File: config.mk
export PLATFORM = ihp-sg13g2
export DESIGN_NAME = alu_issue_arbiter_flat
export DESIGN_NICKNAME = d
export VERILOG_FILES = /design/src/rtl/alu_issue_arbiter_if.sv /design/src/rtl/alu_issue_arbiter.sv /design/src/flat_wrapper.sv
export SDC_FILE = /design/constraint.sdc
export NUM_CORES = 1
export LEC_CHECK = 0
export BUFFER_PORTS_ARGS = -buffer_cell sg13g2_buf_2
export CAP_MARGIN = 20
export CORE_ASPECT_RATIO = 0.5
export CORE_UTILIZATION = 30
export DETAILED_ROUTE_END_ITERATION = 6
export SYNTH_ARGS = -nofsm -noshare
export SYNTH_HDL_FRONTEND = slang
export SYNTH_SLANG_ARGS = --single-unit
File: constraint.sdc
create_clock -name clk_i -period 1.1 [get_ports clk_i]
set_input_delay 0.055 -clock clk_i [delete_from_list [all_inputs] [get_ports clk_i]]
set_output_delay 0.055 -clock clk_i [all_outputs]
set_load 0.05 [all_outputs]
File: src/rtl/alu_issue_arbiter_if.sv
// Bundle of requester, response and ALU-side signals for alu_issue_arbiter.
// The slave modport is the arbiter's view. The master modport is the environment's view.
interface alu_issue_arbiter_if;
    logic        req0_valid;
    logic        req0_ready;
    logic [2:0]  req0_op;
    logic [31:0] req0_a;
    logic [31:0] req0_b;
    logic        req1_valid;
    logic        req1_ready;
    logic [2:0]  req1_op;
    logic [31:0] req1_a;
    logic [31:0] req1_b;
    logic        rsp_valid;
    logic        rsp_ready;
    logic        rsp_id;
    logic [31:0] rsp_data;
    logic [31:0] alu_data1;
    logic [31:0] alu_data2;
    logic [2:0]  alu_ctrl;
    logic [31:0] alu_data;
    logic        busy;

    modport slave (
        input  req0_valid, req0_op, req0_a, req0_b,
        input  req1_valid, req1_op, req1_a, req1_b,
        input  rsp_ready, alu_data,
        output req0_ready, req1_ready,
        output rsp_valid, rsp_id, rsp_data,
        output alu_data1, alu_data2, alu_ctrl, busy
    );

    modport master (
        output req0_valid, req0_op, req0_a, req0_b,
        output req1_valid, req1_op, req1_a, req1_b,
        output rsp_ready, alu_data,
        input  req0_ready, req1_ready,
        input  rsp_valid, rsp_id, rsp_data,
        input  alu_data1, alu_data2, alu_ctrl, busy
    );
endinterface

File: src/rtl/alu_issue_arbiter.sv
// Shares one single-cycle ALU between two requesters with round-robin grant.
// Operands are held for MUL_CYCLES on multiply, and the result is returned on a tagged response.
module alu_issue_arbiter #(
    parameter int unsigned MUL_CYCLES = 3
) (
    input logic                 clk_i,
    input logic                 rst_i,
    alu_issue_arbiter_if.slave  bus
);
    typedef enum logic [1:0] {StIdle, StExec, StResp} state_e;

    localparam logic [2:0] OpMul   = 3'b100;
    localparam logic [3:0] MulLoad = 4'(MUL_CYCLES - 1);

    state_e      state_q, state_d;
    logic [3:0]  cnt_q, cnt_d;
    logic        last_grant_q, last_grant_d;
    logic [31:0] a_q, a_d;
    logic [31:0] b_q, b_d;
    logic [2:0]  op_q, op_d;
    logic        id_q, id_d;
    logic [31:0] rsp_data_q, rsp_data_d;
    logic        rsp_id_q, rsp_id_d;

    logic gnt_valid;
    logic gnt_id;

    always_comb begin
        gnt_valid = 1'b0;
        gnt_id    = 1'b0;
        if (state_q == StIdle) begin
            if (bus.req0_valid && bus.req1_valid) begin
                gnt_valid = 1'b1;
                gnt_id    = ~last_grant_q;
            end else if (bus.req0_valid) begin
                gnt_valid = 1'b1;
                gnt_id    = 1'b0;
            end else if (bus.req1_valid) begin
                gnt_valid = 1'b1;
                gnt_id    = 1'b1;
            end
        end
    end

    // Ready is masked while reset is held so that every output reads zero in reset.
    assign bus.req0_ready = rst_i && gnt_valid && !gnt_id;
    assign bus.req1_ready = rst_i && gnt_valid && gnt_id;

    always_comb begin
        state_d      = state_q;
        cnt_d        = cnt_q;
        last_grant_d = last_grant_q;
        a_d          = a_q;
        b_d          = b_q;
        op_d         = op_q;
        id_d         = id_q;
        rsp_data_d   = rsp_data_q;
        rsp_id_d     = rsp_id_q;
        unique case (state_q)
            StIdle: begin
                if (gnt_valid) begin
                    op_d    = gnt_id ? bus.req1_op : bus.req0_op;
                    a_d     = gnt_id ? bus.req1_a : bus.req0_a;
                    b_d     = gnt_id ? bus.req1_b : bus.req0_b;
                    id_d    = gnt_id;
                    cnt_d   = (op_d == OpMul) ? MulLoad : 4'd0;
                    state_d = StExec;
                end
            end
            StExec: begin
                if (cnt_q != 4'd0) begin
                    cnt_d = cnt_q - 4'd1;
                end else begin
                    rsp_data_d = bus.alu_data;
                    rsp_id_d   = id_q;
                    state_d    = StResp;
                end
            end
            StResp: begin
                if (bus.rsp_ready) begin
                    last_grant_d = id_q;
                    state_d      = StIdle;
                end
            end
            default: state_d = StIdle;
        endcase
    end

    always_ff @(posedge clk_i or negedge rst_i) begin
        if (!rst_i) begin
            state_q      <= StIdle;
            cnt_q        <= 4'd0;
            last_grant_q <= 1'b1;
            a_q          <= 32'd0;
            b_q          <= 32'd0;
            op_q         <= 3'b000;
            id_q         <= 1'b0;
            rsp_data_q   <= 32'd0;
            rsp_id_q     <= 1'b0;
        end else begin
            state_q      <= state_d;
            cnt_q        <= cnt_d;
            last_grant_q <= last_grant_d;
            a_q          <= a_d;
            b_q          <= b_d;
            op_q         <= op_d;
            id_q         <= id_d;
            rsp_data_q   <= rsp_data_d;
            rsp_id_q     <= rsp_id_d;
        end
    end

    assign bus.alu_data1 = a_q;
    assign bus.alu_data2 = b_q;
    assign bus.alu_ctrl  = op_q;
    assign bus.rsp_valid = (state_q == StResp);
    assign bus.rsp_data  = rsp_data_q;
    assign bus.rsp_id    = rsp_id_q;
    assign bus.busy      = (state_q != StIdle);
endmodule

File: src/flat_wrapper.sv
// flat-port wrapper written by rule: the top's interface ports become plain ports
module alu_issue_arbiter_flat 
#(
    parameter int unsigned MUL_CYCLES = 3
)
  (clk_i, rst_i, bus_req0_valid, bus_req0_op, bus_req0_a, bus_req0_b, bus_req1_valid, bus_req1_op, bus_req1_a, bus_req1_b, bus_rsp_ready, bus_alu_data, bus_req0_ready, bus_req1_ready, bus_rsp_valid, bus_rsp_id, bus_rsp_data, bus_alu_data1, bus_alu_data2, bus_alu_ctrl, bus_busy);
  alu_issue_arbiter_if bus_i ();
  input logic clk_i;
  input logic rst_i;
  input wire logic [$bits(bus_i.req0_valid)-1:0] bus_req0_valid;
  input wire logic [$bits(bus_i.req0_op)-1:0] bus_req0_op;
  input wire logic [$bits(bus_i.req0_a)-1:0] bus_req0_a;
  input wire logic [$bits(bus_i.req0_b)-1:0] bus_req0_b;
  input wire logic [$bits(bus_i.req1_valid)-1:0] bus_req1_valid;
  input wire logic [$bits(bus_i.req1_op)-1:0] bus_req1_op;
  input wire logic [$bits(bus_i.req1_a)-1:0] bus_req1_a;
  input wire logic [$bits(bus_i.req1_b)-1:0] bus_req1_b;
  input wire logic [$bits(bus_i.rsp_ready)-1:0] bus_rsp_ready;
  input wire logic [$bits(bus_i.alu_data)-1:0] bus_alu_data;
  output wire logic [$bits(bus_i.req0_ready)-1:0] bus_req0_ready;
  output wire logic [$bits(bus_i.req1_ready)-1:0] bus_req1_ready;
  output wire logic [$bits(bus_i.rsp_valid)-1:0] bus_rsp_valid;
  output wire logic [$bits(bus_i.rsp_id)-1:0] bus_rsp_id;
  output wire logic [$bits(bus_i.rsp_data)-1:0] bus_rsp_data;
  output wire logic [$bits(bus_i.alu_data1)-1:0] bus_alu_data1;
  output wire logic [$bits(bus_i.alu_data2)-1:0] bus_alu_data2;
  output wire logic [$bits(bus_i.alu_ctrl)-1:0] bus_alu_ctrl;
  output wire logic [$bits(bus_i.busy)-1:0] bus_busy;
  assign bus_i.req0_valid = bus_req0_valid;
  assign bus_i.req0_op = bus_req0_op;
  assign bus_i.req0_a = bus_req0_a;
  assign bus_i.req0_b = bus_req0_b;
  assign bus_i.req1_valid = bus_req1_valid;
  assign bus_i.req1_op = bus_req1_op;
  assign bus_i.req1_a = bus_req1_a;
  assign bus_i.req1_b = bus_req1_b;
  assign bus_i.rsp_ready = bus_rsp_ready;
  assign bus_i.alu_data = bus_alu_data;
  assign bus_req0_ready = bus_i.req0_ready;
  assign bus_req1_ready = bus_i.req1_ready;
  assign bus_rsp_valid = bus_i.rsp_valid;
  assign bus_rsp_id = bus_i.rsp_id;
  assign bus_rsp_data = bus_i.rsp_data;
  assign bus_alu_data1 = bus_i.alu_data1;
  assign bus_alu_data2 = bus_i.alu_data2;
  assign bus_alu_ctrl = bus_i.alu_ctrl;
  assign bus_busy = bus_i.busy;
  alu_issue_arbiter #(.MUL_CYCLES(MUL_CYCLES)) u_core (.clk_i(clk_i), .rst_i(rst_i), .bus(bus_i));
endmodule
==> flow_summary.toml, run 1 <==
[synthesis]
synthesis.instances = 492
synth_cell_type_count = 21
synth.largest_area_cell = "sg13g2_dfrbpq_1"
synth_most_common_cell = "sg13g2_o21ai_1"
synth.yosys.seq_area_share_pct = 57.6
post_synth_most_frequent_cells = "sg13g2_o21ai_1 (135), sg13g2_dfrbpq_1 (108), sg13g2_nand2_1 (75)"
post_synth_top_flop = "sg13g2_dfrbpq_1"
synth.top_cells.by_area = "sg13g2_dfrbpq_1 (58%), sg13g2_o21ai_1 (13%), sg13g2_nor2b_1 (6.7%)"
syn-num-nets = 663
avgSynthCellArea_um2 = 18.7
synth_top_cell_area_share_pct = 57.6
ys_seq_elements = 108
syn_area_mm2 = 0.00919
yosys_warnings = 1

[pwr]
power_density_mw_per_mm2 = 1370
vdd_ir_drop_max_mv = 40.1
static-leakage-power_nw = 1070

[cells_and_area]
final_cell_count_no_fill = 989
n_antenna_cell = 0
drive_gt1_share_pct = 35.6
fin_util_pct = 51.4
nNetsFinal = 1158
layout-area-overhead-vs-synth_pct = 67.4
design_area_final_mm2 = 0.0154

[global_routing]
grt_start_max_net_pins = 17
global_route.usage.total_pct = 8.47
grt-ovfl-total = 0
global_route_wire_length_before_repair_um = 43500
initial_antenna_violation_count = 0
number_of_global_route_vias_before_repair = 5549

[clocking]
cts_buffer_depth = 2
worst_skew_pair.late_latency_ps = 300
path_clk_slew_ps = 30
clock-root-buffer = "sg13g2_buf_8"
cts_htree_levels = 4
tritoncts = "built"
cts_buffers = 17
cts_sinks = 108

[placement]
post-dp-hpwl_um = 21700
postPlaceCellArea_mm2 = 0.0119
port_buffers = 274
routabilityCongestion = 0.489
placed_cells = 815

[sta]
grt_setup_unrepaired = "true"
max_slew.worst_pin.slew_ps = 228
fmaxAchievable_mhz = 893
timing.final.crit_period_ps = 1120
hold_viol_final = 0
final_max_slew_viol_count = 0
max_fanout_violation_count = 1
final_critical_path_setup_slack_ps = -19.5
setup_viol = 2
skew_ps = 4.24
hold_ws_ps = 7.94
slew_headroom_pct = 90.9
total_negative_setup_slacks_ps = -22.2
timing.final.crit_share_pct = 102

[floorplan]
io-pin-count = 275
floorplan.rows = 32
taps = 0
die-height_um = 159
die_w_um = 282
start_util_pct = 30.7
core_region_area_mm2 = 0.0299
floorplan.die_area_mm2 = 0.0448

[routing]
totalWireLength_um = 29700
detailroute.via_count = 5713
via_per_inst = 5.78
drcViolationCount = 0
drt_first_pass_iters = 4
dr.first_iter.drc_count = 439
route.antenna.remaining_nets = 0
wl_per_cell_um = 30.0

[hold_path]
hold_path_depth = 3
timing.hold.worst.class = "in2reg"

[run_status]
outcome = "finished, violations left"
failed_checks = "fanout limit, setup timing"

[flow_run]
max_cap_violations = 0

[worst_setup_path]
cp-start-kind = "register"
end_kind = "output port"
cp_data_arrival_time_ps = 1060
critical_path.max_stage_delay_ps = 190
cp.required_ps = 1040
critical_path.slowest_cell = "sg13g2_dfrbpq_2"
r2r_cells = 7
crit_fanout = 4
critPathKind = "reg2out"
worstPathCellList = "nor2_2 -> and2_2 -> buf_8 -> nand2_2 -> nor2_2 -> buf_8"
==> cells by family (layout without fill, tap and decap cells) <==
logic type / after synthesis / count (layout) / share of synthesized area (%)
buffers and inverters: 39 / 536 / 6.46
DFF: 108 / 108 / 57.6
muxes: 33 / 33 / 6.52
and+or+nand+nor: 175 / 175 / 15.9
AOI/OAI and AO/OA: 137 / 137 / 13.6
==> area by class of cell <==
type / instances / area [um2]
Clock buffer: 17 / 749
Clock inverter: 4 / 21.8
Fill cell: 1613 / 14500
Inverter: 3 / 16.3
Multi-Input combinational cell: 345 / 3330
Sequential cell: 108 / 5290
Timing Repair Buffer: 512 / 5970
==> flip-flops by register name (all words and copies together), names as in the netlist <==
name,cells
u_core.bus.alu_data1,32
u_core.bus.alu_data2,32
u_core.bus.rsp_data,32
u_core.cnt_q,4
u_core.bus.alu_ctrl,3
u_core.state_q,2
u_core.bus.rsp_id,1
u_core.id_q,1
u_core.last_grant_q,1
==> worst max-delay path, delay by kind of cell (launching register included) <==
family	cells	cell delay, ps
buffers and inverters	2	190
and+or+nand+nor	4	390
DFF	1	190
==> metrics by stage <==
step	power (W)	setup slack, ps
3_3_place_gp	0.0168	64.5
4_1_cts	0.0207	-29.1
2_1_floorplan	0.0144	25.1
6_report	0.0210	-19.5
5_1_grt	0.0219	-105
3_5_place_dp	0.0169	-52.9
==> report_power, final <==
| group | total [W] | internal, W | switching [W] |
|---|---|---|---|
| clock network | 0.00333 | 0.00219 | 0.00114 |
| registers | 0.00854 | 0.00793 | 0.000615 |
| logic | 0.00916 | 0.00348 | 0.00568 |
| total | 0.0210 | 0.0136 | 0.00744 |
==> layout by cell type (no fill, tap or decap) <==
cell,n
sg13g2_a21o_1,1
sg13g2_a22oi_1,1
sg13g2_and2_1,2
sg13g2_and2_2,1
sg13g2_buf_1,42
sg13g2_buf_16,16
sg13g2_buf_2,288
sg13g2_buf_4,20
sg13g2_buf_8,17
sg13g2_dfrbpq_1,106
sg13g2_dfrbpq_2,2
sg13g2_dlygate4sd3_1,146
sg13g2_inv_1,7
sg13g2_mux2_1,33
sg13g2_nand2_1,72
sg13g2_nand2_2,3
sg13g2_nand2b_1,3
sg13g2_nand2b_2,1
sg13g2_nand3_1,10
sg13g2_nand4_1,3
sg13g2_nor2_1,3
sg13g2_nor2_2,4
sg13g2_nor2b_1,68
sg13g2_nor3_1,1
sg13g2_o21ai_1,135
sg13g2_or2_1,3
sg13g2_or4_1,1
==> repair_timing <==
| action | CTS | global route |
|---|---|---|
| endpoints found under the setup margin | 11 | 53 |
| hold buffers | 145 | 1 |
| cloned | 0 | 0 |
| resized for setup | 16 | 32 |
| endpoints found under the hold margin | 100 | 1 |
| setup buffers | 3 | 5 |
| pin swaps | 4 | 10 |
==> layer usage <==
layer / GRT usage (%) / wire length [um]
Metal2: 26.0 / 18400
Metal3: 9.27 / 8900
Metal4: 0.635 / 2370
Metal5: 0 / 8
==> worst paths after layout <==
path | to | from | slack, ps
worst max-delay path | bus_req0_ready | u_core.state_q[0] | -20
worst min-delay path | u_core.bus.alu_data1[31] | bus_req0_a[31] | 8
worst max register to register | u_core.bus.alu_data2[27] | u_core.state_q[0] | 0
worst min register to register | u_core.cnt_q[3] | u_core.cnt_q[3] | 280
max in group asynchronous | u_core.bus.alu_data1[22] | rst_i | 630
min in group asynchronous | u_core.bus.rsp_data[18] | rst_i | 20
Power figures use the tool's default switching activity.
==> run 2: changes to the inputs <==
- clock period: 1.1 -> 1.25 ns (I/O delays scaled with it)
==> run 2 against run 1 <==
Net effect:
- the run ends with fanout limit unresolved
- critical path depth down 1
- global-route usage down 0.10 points
- first-iteration DRC count down 7.5%
- clock power down 12%
- final area down 4.8%
- wire length down 2.7%
==> flow_summary.toml, run 2 (synthesis gave the netlist of run 1 again) <==
[run_status]
outcome = "finished, violations left"
failed_checks = "fanout limit"

[clocking]
cts_sinks = 108
clock-root-buffer = "sg13g2_buf_8"
cts.repair_timing.setup_buffer_count = 0
cts_buffer_depth = 2
path_clk_slew_ps = 30
tritoncts = "built"
worst_skew_pair.late_latency_ps = 300
cts_htree_levels = 4
cts_buffers = 17

[cells_and_area]
design_area_final_mm2 = 0.0146
n_fill_cell = 1661
final_common_cell = "sg13g2_buf_2"
nNetsFinal = 1125
layout.cells.most_common_list = "sg13g2_buf_2 (289), sg13g2_o21ai_1 (135), sg13g2_dlygate4sd3_1 (131), sg13g2_dfrbpq_1 (108), sg13g2_nand2_1 (75)"
n_antenna_cell = 0
layout-area-overhead-vs-synth_pct = 59.3
drive_gt1_share_pct = 33.1

[global_routing]
initial_antenna_violation_count = 0
grt-ovfl-total = 0
global_route.usage.total_pct = 8.37
number_of_global_route_vias_before_repair = 5480
global_route_wire_length_before_repair_um = 42900
grt_start_max_net_pins = 17

[floorplan]
floorplan.rows = 32
taps = 0
floorplan.die_area_mm2 = 0.0448
start_util_pct = 30.7
core_region_area_mm2 = 0.0299
die_w_um = 282
die-height_um = 159
io-pin-count = 275

[sta]
timing.final.crit_period_ps = 1150
grt_setup_unrepaired = "true"
max_slew.worst_pin.slew_ps = 230
slew_headroom_pct = 90.8
fmaxAchievable_mhz = 870
max_fanout_violation_count = 1
setup_viol = 0
final_max_slew_viol_count = 0
hold_ws_ps = 3.57
skew_ps = 5.46
hold_viol_final = 0
timing.final.crit_share_pct = 91.9

[routing]
metal4_length_um = 2340
metal3_length_um = 8680
route.antenna.remaining_nets = 0
drt_first_pass_iters = 4
drcViolationCount = 0
detail_route.wirelength.metal2_um = 17900
totalWireLength_um = 28900
wl_per_cell_um = 30.2
detailroute.via_count = 5578
dr.first_iter.drc_count = 406
via_per_inst = 5.83

[pwr]
static-leakage-power_nw = 1100
power_density_mw_per_mm2 = 1230
vdd_ir_drop_max_mv = 30.4

[worst_setup_path]
path_buf_inv = 1
cp_data_arrival_time_ps = 1090
critPathKind = "reg2out"
critical_path.slowest_cell = "sg13g2_dfrbpq_1"
crit_fanout = 6
critPathTopFamily = "simple AND/OR/NAND/NOR gates"
reg_to_reg_slack_setup_ps = 120
cp-start-kind = "register"
critical_path.max_stage_delay_ps = 220
cp.required_ps = 1190
worstPathCellList = "nor2_2 -> and2_2 -> nand2_1 -> nor2_1 -> buf_2"
end_kind = "output port"

[hold_path]
timing.hold.worst.class = "in2reg"

[placement]
postPlaceCellArea_mm2 = 0.0117
port_buffers = 274
routabilityCongestion = 0.484
post-dp-hpwl_um = 21900

[flow_run]
max_cap_violations = 0
## run 2: worst reg2reg max path, stage delays in order (launching register included)
cell and delay [ps]:
sg13g2_dfrbpq_1 200, sg13g2_nor2_2 100, sg13g2_nor2b_1 150, sg13g2_nand2_1 80, sg13g2_buf_4 110, sg13g2_buf_1 190
sg13g2_mux2_1 190
## run 2: where the power goes
group	switching, W	total (W)	internal [W]
Clock	0.000991	0.00292	0.00192
Combinational	0.00491	0.00751	0.00260
Sequential	0.000551	0.00752	0.00697
## run 2: per-stage QoR
step | setup WS (ps) | util (%) | std cells | total power, W | TNS (ps)
after floorplan | 168 | - | 492 | 0.0127 | 0
after global placement | 178 | 39.0 | 801 | 0.0147 | 0
after detailed placement | 61.1 | 39.1 | 804 | 0.0148 | 0
after CTS | 19.3 | 48.9 | 956 | 0.0180 | 0
after global routing | -6.61 | 49.0 | 956 | 0.0187 | -6.61
final | 101 | 49.0 | 956 | 0.0179 | 0
## run 2: what timing repair did
item,4_1_cts,5_1_grt
resized for setup,3,6
hold endpoints to repair,102,0
hold buffers,131,0
setup endpoints to repair,1,16
## run 2: path summary, 6_finish.rpt
kind,startpoint,end,depth (start not counted)
max,u_core.state_q[0],bus_req0_ready,5
min,bus_req0_op[0],u_core.bus.alu_ctrl[0],3
max reg2reg,u_core.cnt_q[0],u_core.bus.rsp_data[16],6
min reg2reg,u_core.bus.alu_data2[12],u_core.bus.alu_data2[12],2
max in group asynchronous,rst_i,u_core.bus.alu_data1[13],6
min in group asynchronous,rst_i,u_core.bus.alu_data2[29],2
## run 2: final cells by class
class | instances | area (um2) | area share, %
clock buffer | 17 | 749 | 5.12
clock inverter | 4 | 21.8 | 0.149
inverter | 3 | 16.3 | 0.112
multi-input combinational | 345 | 3310 | 22.6
sequential | 108 | 5290 | 36.1
timing repair buffer | 479 | 5250 | 35.9
## run 2: metal layers
metal   vias up  part of all wire (%)  GRT usage (%)
Metal1     2675                     -              -
Metal2     2597                    62           25.6
Metal3      306                    30           9.18
Metal4        0                   8.1          0.732
Metal5        -                     0              0
==> run 3: changes to the inputs <==
- HOLD_SLACK_MARGIN: not set -> 0.12
==> run 3 against run 2 <==
Net effect:
- the flow still finishes with violations (fanout limit)
- via count rose by 3.6%
- total power rose by 0.55%
- final area rose by 4.2%
- die area did not move
- global-route usage rose by 0.41 points
- non-clock buffer count rose by 38
- largest power group is now combinational logic
==> flow_summary.toml, run 3 (synthesis gave the netlist of run 1 again) <==
[floorplan]
die_w_um = 282
core_region_area_mm2 = 0.0299
taps = 0
io-pin-count = 275
floorplan.die_area_mm2 = 0.0448
floorplan.rows = 32
die-height_um = 159
start_util_pct = 30.7

[routing]
route.antenna.remaining_nets = 0
totalWireLength_um = 30500
detailroute.via_count = 5779
dr.first_iter.drc_count = 432
drcViolationCount = 0
via_per_inst = 5.81
drt_first_pass_iters = 5
wl_per_cell_um = 30.6

[sta]
final_max_slew_viol_count = 0
max_slew.worst_pin.slew_ps = 230
grt_setup_unrepaired = "true"
final_critical_path_setup_slack_ps = 93.6
timing.final.crit_share_pct = 92.5
skew_ps = 5.95
max_fanout_violation_count = 1
timing.final.crit_period_ps = 1160
total_negative_setup_slacks_ps = 0
setup_viol = 0
fmaxAchievable_mhz = 865
slew_headroom_pct = 90.8
hold_viol_final = 0

[worst_setup_path]
critical_path.max_stage_delay_ps = 190
cp.required_ps = 1190
path_buf_inv = 3
crit-reg2reg-capture = "u_core.bus.rsp_data[16]"
worstPathCellList = "nand2b_1 -> nand2_1 -> buf_4 -> buf_2 -> nor2_2 -> buf_8"
critPathKind = "reg2out"
r2r_cells = 6
cp_data_arrival_time_ps = 1090
end_kind = "output port"
critPathTopFamily = "buffers and inverters"
critical_path.reg2reg.startpoint = "u_core.cnt_q[0]"
cp-start-kind = "register"
critical_path.slowest_cell = "sg13g2_dfrbpq_1"
reg_to_reg_slack_setup_ps = 120
crit_fanout = 8

[global_routing]
global_route_wire_length_before_repair_um = 44700
gr-usage-metal3_pct = 9.33
grt_start_max_net_pins = 17
grt_use_metal2_pct = 26.3
initial_antenna_violation_count = 0
grt.metal4_usage_pct = 1.61
grt_most_used_layer = "Metal2"
number_of_global_route_vias_before_repair = 5735
grt-ovfl-total = 0
global_route.usage.total_pct = 8.78

[cells_and_area]
fin_util_pct = 51.0
nNetsFinal = 1163
n_antenna_cell = 0
drive_gt1_share_pct = 31.8
layout.cells.most_common_list = "sg13g2_buf_2 (289), sg13g2_dlygate4sd3_1 (169), sg13g2_o21ai_1 (135), sg13g2_dfrbpq_1 (108), sg13g2_nand2_1 (75)"
final_common_cell = "sg13g2_buf_2"
layout-area-overhead-vs-synth_pct = 66.1

[hold_path]
hold_path_depth = 4
hold_end = "u_core.bus.alu_ctrl[0]"
min-delay-start = "bus_req1_valid"
timing.hold.worst.class = "in2reg"

[pwr]
power_density_mw_per_mm2 = 1180
static-leakage-power_nw = 1080
vdd_ir_drop_max_mv = 30.0

[clocking]
worst_skew_pair.late_latency_ps = 300
cts_sinks = 108
cts_htree_levels = 4
cts.repair_timing.setup_buffer_count = 0
tritoncts = "built"
clock-root-buffer = "sg13g2_buf_8"
path_clk_slew_ps = 30
cts_buffer_depth = 2
cts_buffers = 17

[placement]
place_ws_ps = 61.1
routabilityCongestion = 0.484
port_buffers = 274
post-dp-hpwl_um = 21900

[run_status]
failed_checks = "fanout limit"
outcome = "finished, violations left"

[flow_run]
max_cap_violations = 0
## run 3: changes by cell type in the layout (fill, tap and decap cells not counted)
| cell | previous run | this run |
|---|---|---|
| sg13g2_dlygate4sd3_1 | 131 | 169 |
## run 3: worst register-to-register path, stage delays in order, from the launching register on
cell and delay [ps]:
sg13g2_dfrbpq_1 200, sg13g2_nor2_2 100, sg13g2_nor2b_1 140, sg13g2_nand2_1 80, sg13g2_buf_4 110, sg13g2_buf_1 190, sg13g2_mux2_1 190
## run 3: cell type report
| class | count | area, um2 |
|---|---|---|
| Clock buffer | 17 | 749 |
| Clock inverter | 4 | 21.8 |
| Fill cell | 1592 | 14600 |
| Inverter | 3 | 16.3 |
| Multi-Input combinational cell | 345 | 3310 |
| Sequential cell | 108 | 5290 |
| Timing Repair Buffer | 517 | 5870 |
## run 3: repair_timing
action                                  in CTS  in global routing
gates resized for setup                      3                  6
hold buffers                               166                  3
pin swaps                                    0                  0
hold endpoints to repair                   103                  3
endpoints found under the setup margin       1                 16
cloned                                       0                  0
## run 3: through the flow
stage               total power, W  cells  area, um2  hold slack, ps
floorplan                   0.0127    492       9190             160
global placement            0.0147    801      11700             256
detailed placement          0.0148    804      11700             255
CTS                         0.0180    991      15200            30.6
global route                0.0188    994      15300             131
finish                      0.0180    994      15300             107
## run 3: worst max-delay path by stage
stage	startpoint	end	slack (ps)	cells past startpoint
floorplan	u_core.state_q[0]	bus_req0_ready	170	7
global placement	u_core.state_q[0]	u_core.bus.alu_data2[3]	180	6
detailed placement	u_core.state_q[0]	u_core.bus.alu_data2[17]	60	7
CTS	u_core.last_grant_q	bus_req1_ready	20	6
global route	u_core.state_q[0]	bus_req0_ready	-1	5
finish	u_core.last_grant_q	bus_req1_ready	90	6
## run 3: report_power, final
part	internal, W	switching, W
Combinational	0.00266	0.00493
Clock	0.00192	0.000997
Sequential	0.00697	0.000557
Total	0.0116	0.00648
## run 3: layer usage
metal	routed length, um	vias up
Metal1	-	2750
Metal2	18200	2696
Metal3	8920	330
Metal4	3330	3
Metal5	12	-
